### src/rtl/bin_to_bcd_8digits_if.sv
// Handshake and result bundle between a requester and the 8-digit binary-to-BCD converter.
// The requester drives enable/start/bin_in; the converter returns status and the display data.
interface bin_to_bcd_8digits_if #(
  parameter int BIN_WIDTH = 27
);
  logic                 enable;
  logic                 start;
  logic [BIN_WIDTH-1:0] bin_in;
  logic                 busy;
  logic                 done;
  logic                 overflow;
  logic [31:0]          bcd_out;
  logic [7:0]           blank_mask;

  modport master (
    output enable, start, bin_in,
    input  busy, done, overflow, bcd_out, blank_mask
  );

  modport slave (
    input  enable, start, bin_in,
    output busy, done, overflow, bcd_out, blank_mask
  );
endinterface

### src/rtl/bin_to_bcd_8digits.sv
// Sequential double-dabble converter: one shift per enabled clock, producing 8 packed BCD digits
// plus a leading-zero blanking mask and a saturation flag for the 7-segment display stage.
module bin_to_bcd_8digits #(
  parameter int BIN_WIDTH = 27
) (
  input  logic                  clock,
  input  logic                  reset_n,
  bin_to_bcd_8digits_if.slave   bus
);

  localparam int CNT_W = $clog2(BIN_WIDTH + 1);
  localparam logic [CNT_W-1:0] CNT_LOAD = CNT_W'(BIN_WIDTH);
  localparam logic [31:0] MAX_DISPLAY = 32'd99_999_999;
  localparam logic [31:0] SATURATED = 32'h9999_9999;

  typedef enum logic {
    IDLE,
    SHIFT
  } state_t;

  state_t               state;
  logic [BIN_WIDTH-1:0] bin_sr;
  logic [31:0]          scratch;
  logic [CNT_W-1:0]     cnt;
  logic                 ovf_pending;
  logic                 busy_q;
  logic                 done_q;
  logic                 overflow_q;
  logic [31:0]          bcd_q;
  logic [7:0]           blank_q;

  logic [31:0]              adjusted;
  logic [32+BIN_WIDTH-1:0]  shifted;
  logic [31:0]              scratch_next;
  logic [BIN_WIDTH-1:0]     bin_next;
  logic                     in_too_big;

  // Bit i is set while every digit from 7 down to i is zero; digit 0 is never blanked.
  function automatic logic [7:0] leading_zero_mask(input logic [31:0] value);
    logic [7:0] mask;
    logic       all_zero;
    mask     = '0;
    all_zero = 1'b1;
    for (int i = 7; i >= 1; i--) begin
      all_zero = all_zero && (value[4*i +: 4] == 4'd0);
      mask[i]  = all_zero;
    end
    return mask;
  endfunction

  always_comb begin
    adjusted = scratch;
    for (int i = 0; i < 8; i++) begin
      if (scratch[4*i +: 4] >= 4'd5) begin
        adjusted[4*i +: 4] = scratch[4*i +: 4] + 4'd3;
      end
    end
    shifted      = {adjusted, bin_sr} << 1;
    scratch_next = shifted[32+BIN_WIDTH-1:BIN_WIDTH];
    bin_next     = shifted[BIN_WIDTH-1:0];
    in_too_big   = {{(32-BIN_WIDTH){1'b0}}, bus.bin_in} > MAX_DISPLAY;
  end

  // Results only update on the completing edge so the display never sees partial digits.
  always_ff @(posedge clock or negedge reset_n) begin
    if (!reset_n) begin
      state       <= IDLE;
      bin_sr      <= '0;
      scratch     <= '0;
      cnt         <= '0;
      ovf_pending <= 1'b0;
      busy_q      <= 1'b0;
      done_q      <= 1'b0;
      overflow_q  <= 1'b0;
      bcd_q       <= '0;
      blank_q     <= 8'hFE;
    end else if (bus.enable) begin
      unique case (state)
        IDLE: begin
          done_q <= 1'b0;
          if (bus.start) begin
            bin_sr      <= bus.bin_in;
            scratch     <= '0;
            cnt         <= CNT_LOAD;
            ovf_pending <= in_too_big;
            busy_q      <= 1'b1;
            state       <= SHIFT;
          end
        end
        SHIFT: begin
          scratch <= scratch_next;
          bin_sr  <= bin_next;
          cnt     <= cnt - CNT_W'(1);
          if (cnt == CNT_W'(1)) begin
            bcd_q      <= ovf_pending ? SATURATED : scratch_next;
            blank_q    <= ovf_pending ? 8'h00 : leading_zero_mask(scratch_next);
            overflow_q <= ovf_pending;
            done_q     <= 1'b1;
            busy_q     <= 1'b0;
            state      <= IDLE;
          end else begin
            done_q <= 1'b0;
          end
        end
        default: begin
          state  <= IDLE;
          busy_q <= 1'b0;
          done_q <= 1'b0;
        end
      endcase
    end
  end

  assign bus.busy       = busy_q;
  assign bus.done       = done_q;
  assign bus.overflow   = overflow_q;
  assign bus.bcd_out    = bcd_q;
  assign bus.blank_mask = blank_q;

endmodule

### src/flat_wrapper.sv
// flat-port wrapper written by rule: the top's interface ports become plain ports
module bin_to_bcd_8digits_flat 
#(
  parameter int BIN_WIDTH = 27
)
  (clock, reset_n, bus_enable, bus_start, bus_bin_in, bus_busy, bus_done, bus_overflow, bus_bcd_out, bus_blank_mask);
  bin_to_bcd_8digits_if #(.BIN_WIDTH(BIN_WIDTH)) bus_i ();
  input  logic clock;
  input  logic reset_n;
  input wire logic [$bits(bus_i.enable)-1:0] bus_enable;
  input wire logic [$bits(bus_i.start)-1:0] bus_start;
  input wire logic [$bits(bus_i.bin_in)-1:0] bus_bin_in;
  output wire logic [$bits(bus_i.busy)-1:0] bus_busy;
  output wire logic [$bits(bus_i.done)-1:0] bus_done;
  output wire logic [$bits(bus_i.overflow)-1:0] bus_overflow;
  output wire logic [$bits(bus_i.bcd_out)-1:0] bus_bcd_out;
  output wire logic [$bits(bus_i.blank_mask)-1:0] bus_blank_mask;
  assign bus_i.enable = bus_enable;
  assign bus_i.start = bus_start;
  assign bus_i.bin_in = bus_bin_in;
  assign bus_busy = bus_i.busy;
  assign bus_done = bus_i.done;
  assign bus_overflow = bus_i.overflow;
  assign bus_bcd_out = bus_i.bcd_out;
  assign bus_blank_mask = bus_i.blank_mask;
  bin_to_bcd_8digits #(.BIN_WIDTH(BIN_WIDTH)) u_core (.clock(clock), .reset_n(reset_n), .bus(bus_i));
endmodule
### config.mk
export PLATFORM = asap7
export DESIGN_NAME = bin_to_bcd_8digits_flat
export DESIGN_NICKNAME = d
export VERILOG_FILES = /design/src/rtl/bin_to_bcd_8digits_if.sv /design/src/rtl/bin_to_bcd_8digits.sv /design/src/flat_wrapper.sv
export SDC_FILE = /design/constraint.sdc
export NUM_CORES = 1
export LEC_CHECK = 0
export BUFFER_PORTS_ARGS = -buffer_cell BUFx4_ASAP7_75t_R
export CAP_MARGIN = 20
export CORE_MARGIN = 2
export CORE_UTILIZATION = 39
export CORNER = BC
export DETAILED_ROUTE_END_ITERATION = 12
export PLACE_DENSITY = 0.69
export SKIP_LAST_GASP = 1
export SLEW_MARGIN = 20
export SYNTH_ARGS = -nofsm -noshare
export SYNTH_HDL_FRONTEND = slang
export SYNTH_SLANG_ARGS = --single-unit
export TNS_END_PERCENT = 20
### constraint.sdc
# times in ps, capacitances in fF
create_clock -name clock -period 185 [get_ports clock]
set_input_delay 46.25 -clock clock [delete_from_list [all_inputs] [get_ports clock]]
set_output_delay 46.25 -clock clock [all_outputs]
set_load 2 [all_outputs]
Word level (Yosys, flattened, before mapping):

Index checks and enable logic that the tools add are counted.

* magnitude comparators: 9
* multipliers: 0
* multiplexer cells: 24
* add/subtract/negate cells: 9
* bitwise gates (word level): 1
* shift-type cells: 0
* div/mod/pow operators: 0
* equality and inequality tests: 3
* reductions and logical operators: 17

Operator list (count)
* $mux 32: 2
* $pmux 32 s2: 1
* $pmux 27 s2: 1
* $ge 4x3->1 const B: 8
* $add 4x2->4 const B: 7
* $logic_not 4->1: 7
* $mux 4: 7
* $gt 27x27->1 const B: 1
* $mux 27: 1
* $pmux 5 s2: 1
* $reduce_and 3->1: 3
* $mux 8: 1
* $logic_and 1x1->1: 6
* $pmux 1 s2: 3
* $eq 5x1->1 const B: 1
* $mux 1: 5
* $mux 5: 1
* $sub 5x1->5 const B: 1
* $ne 2x2->1 const B: 2
* $add 3x2->3 const B: 1
* $mux 3: 1
* $reduce_and 2->1: 1
* $not 1->1: 1

* RAM bits: 0
* register bits: 109
* memories: 0
* bits in read-only memories: 0
* latch bits: 0
* word-level logic and storage cells: 73
* output and inout port bits: 43

Logic depth before layout (Yosys ltp):

Gate-level depths: netlist of run 1.

* word-level depth: 10
* mapped depth: 7

Least setup slack after synthesis of run 1:

Ideal clock, no wire load.

* kind: register to register
* from: reg u_core.cnt[1]
* to: reg u_core.blank_q[1], in the netlist u_core.bus.blank_mask[1]
* slack: -21.5 ps
* cell stages (with the launch flop): 7
* arrival time: 191.8 ps
* path buffers: 0
* setup time: 14.7 ps
* data required time: 170.3 ps
* path through: DFFASRHQNx1 AND4x1 AND4x1 AND2x4 AND5x2 AND4x1 AO22x2

* longest elaborated chain between the ends: 2

Ends and longest elaborated chain
* start, declared: line bin_to_bcd_8digits.sv:24 `logic [CNT_W-1:0] cnt;`
* start signal, assigned: line bin_to_bcd_8digits.sv:93 `cnt <= cnt - CNT_W'(1);`
* $eq 5x1->1: line bin_to_bcd_8digits.sv:94 `if (cnt == CNT_W'(1)) begin`
* $reduce_and 3->1 (no line)
* end signal, assigned: line bin_to_bcd_8digits.sv:96 `blank_q <= ovf_pending ? 8'h00 : leading_zero_mask(scratch_next);`
* end, declared: line bin_to_bcd_8digits.sv:30 `logic [7:0] blank_q;`

Every way passes these cells.
A chain may end at the register's enable or synchronous reset.

Worst setup path after layout of run 1:

* from: reg u_core.scratch[25]
* to: reg u_core.blank_q[1], in the netlist u_core.bus.blank_mask[1]

* longest elaborated chain between the ends: 10
* elaborated cells on any way between the ends: 12

Ends and longest elaborated chain
* start, declared: line bin_to_bcd_8digits.sv:23 `logic [31:0] scratch;`
* start signal, assigned: line bin_to_bcd_8digits.sv:91 `scratch <= scratch_next;`
* $add 4x2->4 / $ge 4x3->1 (equally long branches): line bin_to_bcd_8digits.sv:55, bin_to_bcd_8digits.sv:54
* $mux 4 *: line bin_to_bcd_8digits.sv:54 `if (scratch[4*i +: 4] >= 4'd5) begin`
* $logic_not 4->1: line bin_to_bcd_8digits.sv:45 `all_zero = all_zero && (value[4*i +: 4] == 4'd0);`
* $logic_and 1x1->1 * (6 in series): line bin_to_bcd_8digits.sv:45
* $mux 8 *: line bin_to_bcd_8digits.sv:96

Mark *: on every way between the ends. The rest lies on a longest branch, timed or not.

==> results.md, run 1 <==
- Cell class contributing the biggest share of worst-path delay: simple AND/OR/NAND/NOR gates
- Clock Skew: 3.72 ps
- Clk buf depth: 2
- LEAKAGE: 0.0551 uW
- DR DRC count: 0
- Post-route setup slack: -16.1 ps
- DP HPWL: 1.37 mm
- Number of cells on the worst reg-to-reg path: 7
- Vert. Die Dim: 18.5 um
- Tmin final: 201 ps
- Critical path type: reg -> reg
- CP Depth: 7
- Synth Flop Type: DFFASRHQNx1
- Final WL: 1.80 mm
- Crit end category: flop
- Adder-Cell Fraction of Synth Area: 0%
- Worst Setup SP: u_core.scratch[25]
- CTS tree: built
- Failing checks: setup timing
- Design Power: 4460 uW
- Xor/xnor share of the synthesized area: under 10%
- Relative slew slack: 75.8%
- Final setup violation count: 4
- Largest net degree at the start of global routing: 39
- Fillers: between 1k and 1.5k
- Avg Inst Size Synth: 0.154 um^2
- Ys async rst share: 100%
- Setup crit end: u_core.bus.blank_mask[1]
- R2R Path End: u_core.bus.blank_mask[1]
- Simple-Gate Fraction of Synth Area: 11.6%
- Unrepaired setup endpoints after global routing: true
- Synthesized instance count: 535
- Critical Path Fanout Max: 4
- Fin crit share: 109%
- Max_cap viols: 0
- CP cell instances: BUFx3, NAND2x1, NAND3x1, OA21x2, AND5x2, AND4x1, AO22x2
- HP Class: in -> async
- DR pass1 iterations: 4
- Row count: 53
- H-tree depth: 3
- Max stage delay cell, worst path: DFFASRHQNx1
- Fin nets: 807
- Synthesized area: 82.3 um^2
- Number of global-route vias before repair: 5710
- Register area share after synthesis: 49.8%
- Gpl congestion: 0.568
- Antenna diode count: 0
- Distinct cells, synth: 32
- Detail Route Antenna Nets: 0
- Vias per inst: 6.91
- Power per cell area: 42500 mW/mm^2
- Final Slew Violations: 0
- Critical path arrival: between 200 and 250 ps
- First-pass GRT wire length: 2.91 mm
- Largest family of logic cells by synthesized area: compound AO/OA/AOI/OAI gates
- Max VDD drop: 11500 uV
- Most frequent cells in the layout: 108 x DFFASRHQNx1, 108 x TIEHIx1, 81 x BUFx4, 79 x AO21x1, 76 x BUFx3
- Crit-path max cell delay: 51 ps
- Clock Latency Late Sink: ~50 ps
- Share of cells above drive strength 1: 30.0%
- #FFs+latches synth: 108
- Cts bufs inserted: 9
- GRT Resource Usage Total: 6.41%
- DR iter-0 viols: 180
- Worst path required time: 222 ps
- Worst-margin pin slew: 77.6 ps
- Final hold viol count: 0
- CTS sink count: 108
- Sequential cell area: 40.9 um^2
- Worst Setup Start Kind: flop
- Run status: complete, but fails checks
- Fmax: 4.97 GHz
- I/O Buffers: 72
- GR Overflow Total: 0
- Die width: around 19 um
- Synth-to-layout area growth: 27.3%
- Clock Pin Slew Worst Setup and Hold Paths: about 22 ps
- Vias: 6128
- Placed Cells: 867
- Multi-input gate area: 35.6 um^2
- Core ar.: about 210 um^2
- Crit path buffers/inverters: 1
- YS warnings: 1
- Die Area: 343 um^2
- WL per Instance: just over 2 um
- Non-filler cells, final: 887
- Root buffer cell: BUFx4
- Initial Utilization: between 30 and 40%
- Worst hold slack: 4.70 ps
- Ports: 74
- R2r setup slk: -16 ps
- Compound-cell area share of the yosys netlist: 29.2%
- Worst r2r src: u_core.scratch[25]
cell families (layout without fill, tap and decap cells):
group | Yosys count | count (layout)
AOI/OAI and AO/OA | 206 | 206
xor gates and xnor gates | 11 | 11
buffers and inverters | 109 | 248
DFF | 108 | 108
other | 2 | 109
and+or+nand+nor | 99 | 99
sequential cells by signal, indices dropped and copies added, names as in the netlist:
register               flops
u_core.bus.overflow        1
u_core.bus.busy            1
u_core.bus.done            1
u_core.scratch            32
u_core.bus.bcd_out        32
u_core.bus.blank_mask      7
u_core.cnt                 5
u_core.state               1
u_core.ovf_pending         1
u_core.bin_sr             27
stage by stage:
stage | instance area [um^2] | setup TNS [ps] | utilization, % | worst slack, ps
after floorplan | 87.1 | -69.1 | - | -17.8
after global placement | 103 | -27.9 | 49.6 | -10.3
after detailed placement | 103 | -43.4 | 49.6 | -14.5
after CTS | 105 | -39.9 | 50.5 | -14.1
after global routing | 105 | -73.2 | 50.6 | -20.7
final | 105 | -49.3 | 50.6 | -16.1
metal layers:
metal,vias to the layer above,GRT usage (%),wire length (um)
M6,0,0,0
M2,3451,14.4,660
M5,0,1.35,35
M1,2238,-,-
M3,387,13.4,923
M7,-,0,0
M4,52,1.97,181
worst register-to-register path, stage delays in order, from the launching register on:
cell and delay [ps]:
DFFASRHQNx1 51, BUFx3 18, NAND2x1 11, NAND3x1 16, OA21x2 19, AND5x2 32
AND4x1 26, AO22x2 17
power breakdown:
part | leakage [uW] | internal (uW) | switching, uW | total (uW)
logic | 0.0417 | 1280 | 1070 | 2360
registers | 0.0122 | 1280 | 354 | 1640
clock network | 0.00116 | 172 | 288 | 461
total | 0.0551 | 2740 | 1720 | 4460
worst min-delay path by stage:
stage / startpoint / end / slack (ps) / cells after the start
final: reset_n / u_core.bus.bcd_out[13] / 5 / 1
after global routing: reset_n / u_core.bus.bcd_out[13] / 2 / 1
after CTS: reset_n / u_core.bus.bcd_out[13] / 6 / 1
after detailed placement: u_core.bus.bcd_out[16] / u_core.bus.bcd_out[16] / 38 / 1
after global placement: u_core.bus.bcd_out[16] / u_core.bus.bcd_out[16] / 38 / 1
after floorplan: reset_n / u_core.bus.blank_mask[1] / 20 / 0
synthesized netlist by cell type (2+ instances only):
cell / count / area, um^2
AND2x2: 12 / 1.05
AND3x1: 10 / 0.875
AND4x1: 12 / 1.22
AND5x1: 3 / 0.350
AO21x1: 80 / 7.00
AO22x1: 3 / 0.394
AO22x2: 2 / 0.292
AOI21x1: 4 / 0.467
AOI22x1: 15 / 2.19
BUFx2: 29 / 2.11
BUFx3: 6 / 0.525
DFFASRHQNx1: 108 / 40.9
INVx1: 73 / 3.19
NAND2x1: 22 / 1.92
NAND3x1: 4 / 0.642
NOR2x1: 27 / 2.36
OA211x2: 8 / 0.933
OA21x2: 20 / 2.04
OAI21x1: 2 / 0.233
OAI22x1: 70 / 10.2
OR3x1: 5 / 0.437
XNOR2x2: 10 / 1.60
cell type report:
| cell class | count | area share, % |
|---|---|---|
| tap | 106 | 2.95 |
| inverter | 73 | 3.05 |
| clock buffer | 13 | 1.25 |
| multi-input combinational | 316 | 34.0 |
| sequential | 108 | 39.1 |
| clock inverter | 3 | 0.250 |
| tie | 109 | 4.55 |
| timing repair buffer | 159 | 14.9 |
timing repair:
item,in CTS,in global routing
setup buffers,2,2
cloned,0,0
endpoints found under the setup margin,5,7
gates resized for setup,1,0
hold endpoints to repair,0,0
pin swaps,9,2
hold buffers,0,0
Note: power is estimated with default switching activity, not from simulation.
==> inputs of run 2 (changes only) <==
--- a/config.mk
+++ b/config.mk
@@ -11,7 +11,7 @@
 export CORE_UTILIZATION = 39
 export CORNER = BC
 export DETAILED_ROUTE_END_ITERATION = 12
-export PLACE_DENSITY = 0.69
+export PLACE_DENSITY = 0.67
 export SKIP_LAST_GASP = 1
 export SLEW_MARGIN = 20
 export SYNTH_ARGS = -nofsm -noshare
==> constraint.sdc (replaced) <==
# times in ps, capacitances in fF
create_clock -name clock -period 240 [get_ports clock]
set_input_delay 60 -clock clock [delete_from_list [all_inputs] [get_ports clock]]
set_output_delay 60 -clock clock [all_outputs]
set_load 2 [all_outputs]
==> results.md, run 2 (synthesis gave the netlist of run 1 again) <==
- CTS tree: built (unchanged)
- Final setup violation count: 0 (was 4)
- Row count: 53 (unchanged)
- Relative slew slack: 58.0% (was 75.8%)
- Ports: 74 (unchanged)
- Most frequent cells in the layout: 108 x DFFASRHQNx1, 108 x TIEHIx1, 81 x BUFx4, 80 x AO21x1, 73 x INVx1 (was 108 x DFFASRHQNx1, 108 x TIEHIx1, 81 x BUFx4, 79 x AO21x1, 76 x BUFx3)
- Fin crit share: 90.8% (was 109%)
- Crit end category: flop (unchanged)
- Fin nets: 736 (was 807)
- Run status: completed (was complete, but fails checks)
- Max stage delay cell, worst path: DFFASRHQNx1 (unchanged)
- Worst path required time: 279 ps (was 222 ps)
- Cell area after placement: 96.2 um^2 (was 103 um^2)
- PostCTS Resize Cnt: 0 (was 1)
- Grt M2 use: 14.4% (about the same)
- Worst r2r src: u_core.scratch[14] (was u_core.scratch[25])
- Die Area: 343 um^2 (unchanged)
- GR Overflow Total: 0 (unchanged)
- Worst hold slack: 8.16 ps (was 4.70 ps)
- Clock Latency Late Sink: 53 ps (was 50 ps)
- Detail Route Antenna Nets: 0 (unchanged)
- Cts bufs inserted: 9 (unchanged)
- Critical path type: reg -> reg (unchanged)
- Setup TNS: 0 ps (was -49.3 ps)
- LEAKAGE: 0.0480 uW (was 0.0551 uW)
- DR iter-0 viols: 152 (was 180)
- GRT Resource Usage Total: 6.13% (was 6.41%)
- Number of global-route vias before repair: 5327 (was 5710)
- Root buffer cell: BUFx4 (unchanged)
- Grt peak-use layer: M2 (unchanged)
- Clock Pin Slew Worst Setup and Hold Paths: 29 ps (was 22 ps)
- Final hold viol count: 0 (unchanged)
- Vert. Die Dim: 18.5 um (unchanged)
- Antenna diode count: 0 (unchanged)
- Core ar.: 207 um^2 (unchanged)
- Fmax: 4.59 GHz (was 4.97 GHz)
- Worst-margin pin slew: 134 ps (was 77.6 ps)
- DR DRC count: 0 (unchanged)
- Fillers: 1023 (was 1005)
- Synth-to-layout area growth: 19.7% (was 27.3%)
- Critical path arrival: 257 ps (was 238 ps)
- Fin util: 47.5% (was 50.6%)
- # hold bufs at CTS: 0 (unchanged)
- Initial Utilization: 39.7% (unchanged)
- Gpl congestion: 0.544 (was 0.568)
- Setup bufs post-CTS: 0 (was 2)
- Vias: 5762 (was 6128)
- Worst path most repeated cell: AND4x1
- Placed Cells: 800 (was 867)
- DP HPWL: 1.24 mm (was 1.37 mm)
- Worst Setup Start Kind: flop (unchanged)
- HP Class: in -> async (unchanged)
- Worst Setup SP: u_core.scratch[14] (was u_core.scratch[25])
- Crit-path max cell delay: 59 ps (was 51 ps)
- CP cell instances: OA211x2, AO21x1, AND5x1, AND4x1, AND4x1, AO22x2 (was BUFx3, NAND2x1, NAND3x1, OA21x2, AND5x2, AND4x1, AO22x2)
- Final instance area: 98.4 um^2 (was 105 um^2)
- Max_cap viols: 0 (unchanged)
- I/O Buffers: 72 (unchanged)
- Final Slew Violations: 0 (unchanged)
- WL per Instance: 2.11 um (was 2.03 um)
- Power per cell area: 32200 mW/mm^2 (was 42500 mW/mm^2)
- DR pass1 iterations: 4 (unchanged)
- Non-filler cells, final: 816 (was 887)
- Tmin final: 218 ps (was 201 ps)
- Share of cells above drive strength 1: 22.5% (was 30.0%)
- CTS sink count: 108 (unchanged)
- GR Util M3: 12.1% (was 13.4%)
- Max VDD drop: 8060 uV (was 11500 uV)
- Die width: 18.5 um (unchanged)
- Clk buf depth: 2 (unchanged)
- Largest net degree at the start of global routing: 47 (was 39)
- Unrepaired setup endpoints after global routing: false (was true)
- Clock Skew: 5.03 ps (was 3.72 ps)
- Global Route M4 Usage: 1.87% (was 1.97%)
- Critical Path Fanout Max: 5 (was 4)
- Vias per inst: 7.06 (was 6.91)
- Final WL: 1.73 mm (was 1.80 mm)
- First-pass GRT wire length: 2.79 mm (was 2.91 mm)
- H-tree depth: 3 (unchanged)
-- run 2: cell count changes in the layout (fill, tap and decap cells not counted), moves of 2 or more --
cell / previous run / this run
BUFx3: 76 / 14
BUFx6f: 11 / 2
BUFx2: 3 / 0
CKINVDCx5p33: 0 / 2
INVx4: 3 / 1
-- run 2: path summary, 6_finish.rpt --
check                           slack, ps                  endpoint  depth (start not counted)
worst max-delay path                   22  u_core.bus.blank_mask[1]                          6
worst min-delay path                    8    u_core.bus.bcd_out[13]                          1
worst max register to register         22  u_core.bus.blank_mask[1]                          6
min in group clock                     25           u_core.bus.done                          2
max in group asynchronous             145         u_core.scratch[7]                          2
worst min register to register         39    u_core.bus.bcd_out[31]                          1
-- run 2: where the power goes --
group          internal [uW]  total, uW  switching [uW]  leakage (uW)
clock network            154        399             245       0.00145
logic                    757       1430             677        0.0343
registers                990       1340             349        0.0122
-- run 2: routing by layer --
layer  part of all wire, %  routed length, um
M2                      40                683
M3                      49                848
M4                     8.8                152
M5                     2.4                 41
M6                       0                  0
M7                       0                  0
-- run 2: final cells by class --
cell class / count / area [um^2] / share of cell area (%)
Inverter: 73 / 3.19 / 3.24
Sequential cell: 108 / 40.9 / 41.6
Tie cell: 109 / 4.77 / 4.84
Timing Repair Buffer: 88 / 8.86 / 9.00
Multi-Input combinational cell: 316 / 35.4 / 35.9
Clock buffer: 11 / 1.33 / 1.35
Tap cell: 106 / 3.09 / 3.14
Clock inverter: 5 / 0.904 / 0.918
-- run 2: metrics by stage --
stage	setup WS, ps	power (uW)
finish	22.1	3170
floorplan	29.5	2480
detailed placement	20.2	2800
global route	18.3	3290
CTS	23.6	3190
global placement	20.5	2770
-- run 2: worst max-delay path: cells and delay by family (launching register included) --
family             cells  cell delay (ps)
and+or+nand+nor        3               83
AOI/OAI and AO/OA      3               61
DFF                    1               59
==> inputs of run 3 (changes only) <==
--- a/config.mk
+++ b/config.mk
@@ -8,10 +8,10 @@
 export BUFFER_PORTS_ARGS = -buffer_cell BUFx4_ASAP7_75t_R
 export CAP_MARGIN = 20
 export CORE_MARGIN = 2
-export CORE_UTILIZATION = 39
+export CORE_UTILIZATION = 45
 export CORNER = BC
 export DETAILED_ROUTE_END_ITERATION = 12
-export PLACE_DENSITY = 0.67
+export PLACE_DENSITY = 0.74
 export SKIP_LAST_GASP = 1
 export SLEW_MARGIN = 20
 export SYNTH_ARGS = -nofsm -noshare
==> results.md, run 3 (synthesis gave the netlist of run 1 again) <==
- CP cell instances: AO21x1, XNOR2x2, OA211x2, AND5x2, AND4x1, AO22x2 (was OA211x2, AO21x1, AND5x1, AND4x1, AND4x1, AO22x2)
- Final Slew Violations: 0 (unchanged)
- WL per Instance: 2.06 um (was 2.11 um)
- Clock Latency Late Sink: 50 ps (was 53 ps)
- GRT Resource Usage Total: 6.64% (was 6.13%)
- DP HPWL: 1.22 mm (was 1.24 mm)
- Power per cell area: 32500 mW/mm^2 (was 32200 mW/mm^2)
- R2r setup slk: 22 ps (about the same)
- Fin util: 55.2% (was 47.5%)
- Worst-margin pin slew: 97.1 ps (was 134 ps)
- Clock Skew: 3.27 ps (was 5.03 ps)
- Vias: 5751 (was 5762)
- CTS tree: built (unchanged)
- Fmax: 4.60 GHz (was 4.59 GHz)
- Vert. Die Dim: 17.5 um (was 18.5 um)
- Run status: completed (unchanged)
- Die width: 17.5 um (was 18.5 um)
- Synth-to-layout area growth: 19.3% (was 19.7%)
- Max_cap viols: 0 (unchanged)
- Setup TNS: 0 ps (unchanged)
- Worst r2r src: u_core.scratch[24] (was u_core.scratch[14])
- GR Overflow Total: 0 (unchanged)
- Initial Utilization: 46.3% (was 39.7%)
- Fin nets: 737 (was 736)
- DR iter-0 viols: 219 (was 152)
- Number of global-route vias before repair: 5260 (was 5327)
- DR DRC count: 0 (unchanged)
- # hold bufs at CTS: 0 (unchanged)
- Max stage delay cell, worst path: DFFASRHQNx1 (unchanged)
- Share of cells above drive strength 1: 22.6% (was 22.5%)
- Largest net degree at the start of global routing: 43 (was 47)
- Final WL: 1.67 mm (was 1.73 mm)
- Clk buf depth: 2 (unchanged)
- I/O Buffers: 72 (unchanged)
- LEAKAGE: 0.0483 uW (was 0.0480 uW)
- Most frequent cells in the layout: 108 x DFFASRHQNx1, 108 x TIEHIx1, 81 x BUFx4, 80 x AO21x1, 73 x INVx1 (unchanged)
- Crit-path max cell delay: 60 ps (was 59 ps)
- Tmin final: 218 ps (about the same)
- Final hold viol count: 0 (unchanged)
- Critical path type: reg -> reg (unchanged)
- Number of cells on the worst reg-to-reg path: 6 (unchanged)
- Ports: 74 (unchanged)
- R2R Path End: u_core.bus.blank_mask[1] (unchanged)
- Cts bufs inserted: 9 (unchanged)
- Cell class contributing the biggest share of worst-path delay: compound AO/OA/AOI/OAI gates (was simple AND/OR/NAND/NOR gates)
- Crit path buffers/inverters: 0 (unchanged)
- PostCTS Resize Cnt: 0 (unchanged)
- Relative slew slack: 69.6% (was 58.0%)
- Critical Path Fanout Max: 6 (was 5)
- Setup bufs post-CTS: 0 (unchanged)
- Final setup violation count: 0 (unchanged)
- H-tree depth: 3 (unchanged)
- Detail Route Antenna Nets: 0 (unchanged)
- Root buffer cell: BUFx4 (unchanged)
- CTS sink count: 108 (unchanged)
- Crit end category: flop (unchanged)
- Vias per inst: 7.11 (was 7.06)
- Gpl congestion: 0.577 (was 0.544)
- Max VDD drop: 7790 uV (was 8060 uV)
- Critical path arrival: 254 ps (was 257 ps)
- Die Area: 307 um^2 (was 343 um^2)
- DR pass1 iterations: 4 (unchanged)
- Worst path required time: 277 ps (was 279 ps)
- First-pass GRT wire length: 2.69 mm (was 2.79 mm)
- Clock Pin Slew Worst Setup and Hold Paths: 22 ps (was 29 ps)
- Antenna diode count: 0 (unchanged)
- Worst Setup Start Kind: flop (unchanged)
- HP Class: in -> async (unchanged)
- Core ar.: 178 um^2 (was 207 um^2)
- Fin crit share: 90.7% (was 90.8%)
- Unrepaired setup endpoints after global routing: false (unchanged)
- Row count: 49 (was 53)
## run 3: area by class of cell
type	count	area (um^2)
fillers	912	79.7
repair buffers	89	9.07
flip-flops and latches	108	40.9
well taps	98	2.86
clock inverters	2	0.160
clock buffers	14	1.81
inverters	73	3.19
tie cells	109	4.77
multi-input cells	316	35.4
## run 3: worst max-delay path by stage
stage / start / to / slack [ps] / cells past startpoint
global route: u_core.scratch[26] / u_core.bus.blank_mask[1] / 19 / 6
global placement: bus_enable / u_core.bus.blank_mask[1] / 22 / 6
CTS: u_core.scratch[24] / u_core.bus.blank_mask[1] / 22 / 6
finish: u_core.scratch[24] / u_core.bus.blank_mask[1] / 22 / 6
floorplan: bus_start / u_core.cnt[4] / 29 / 7
detailed placement: bus_enable / u_core.bus.blank_mask[1] / 22 / 6
## run 3: metal layers
| metal | vias up | wire, um | GRT usage (%) |
|---|---|---|---|
| M1 | 2098 | - | - |
| M2 | 3224 | 632 | 15.6 |
| M3 | 379 | 823 | 13.1 |
| M4 | 50 | 171 | 2.02 |
| M5 | 0 | 42 | 1.71 |
| M6 | 0 | 0 | 0 |
| M7 | - | 0 | 0 |
## run 3: worst register-to-register path, stage by stage (launching register included)
cell and delay [ps]:
DFFASRHQNx1 60, AO21x1 24, XNOR2x2 25, OA211x2 23, AND5x2 33, AND4x1 25, AO22x2 16
## run 3: stage by stage
| step | setup slack, ps | hold slack [ps] | instance area [um^2] | cells | total power (uW) |
|---|---|---|---|---|---|
| after floorplan | 29.5 | 34.2 | 87.0 | 642 | 2480 |
| after global placement | 21.8 | 38.4 | 96.2 | 793 | 2760 |
| after detailed placement | 21.9 | 38.5 | 96.2 | 793 | 2790 |
| after CTS | 22.4 | 20.9 | 98.2 | 809 | 3200 |
| after global routing | 18.7 | 16.7 | 98.2 | 809 | 3300 |
| final | 22.4 | 18.9 | 98.2 | 809 | 3190 |
## run 3: power breakdown
group | switching (uW) | internal, uW
logic | 674 | 758
clock network | 224 | 194
registers | 348 | 990
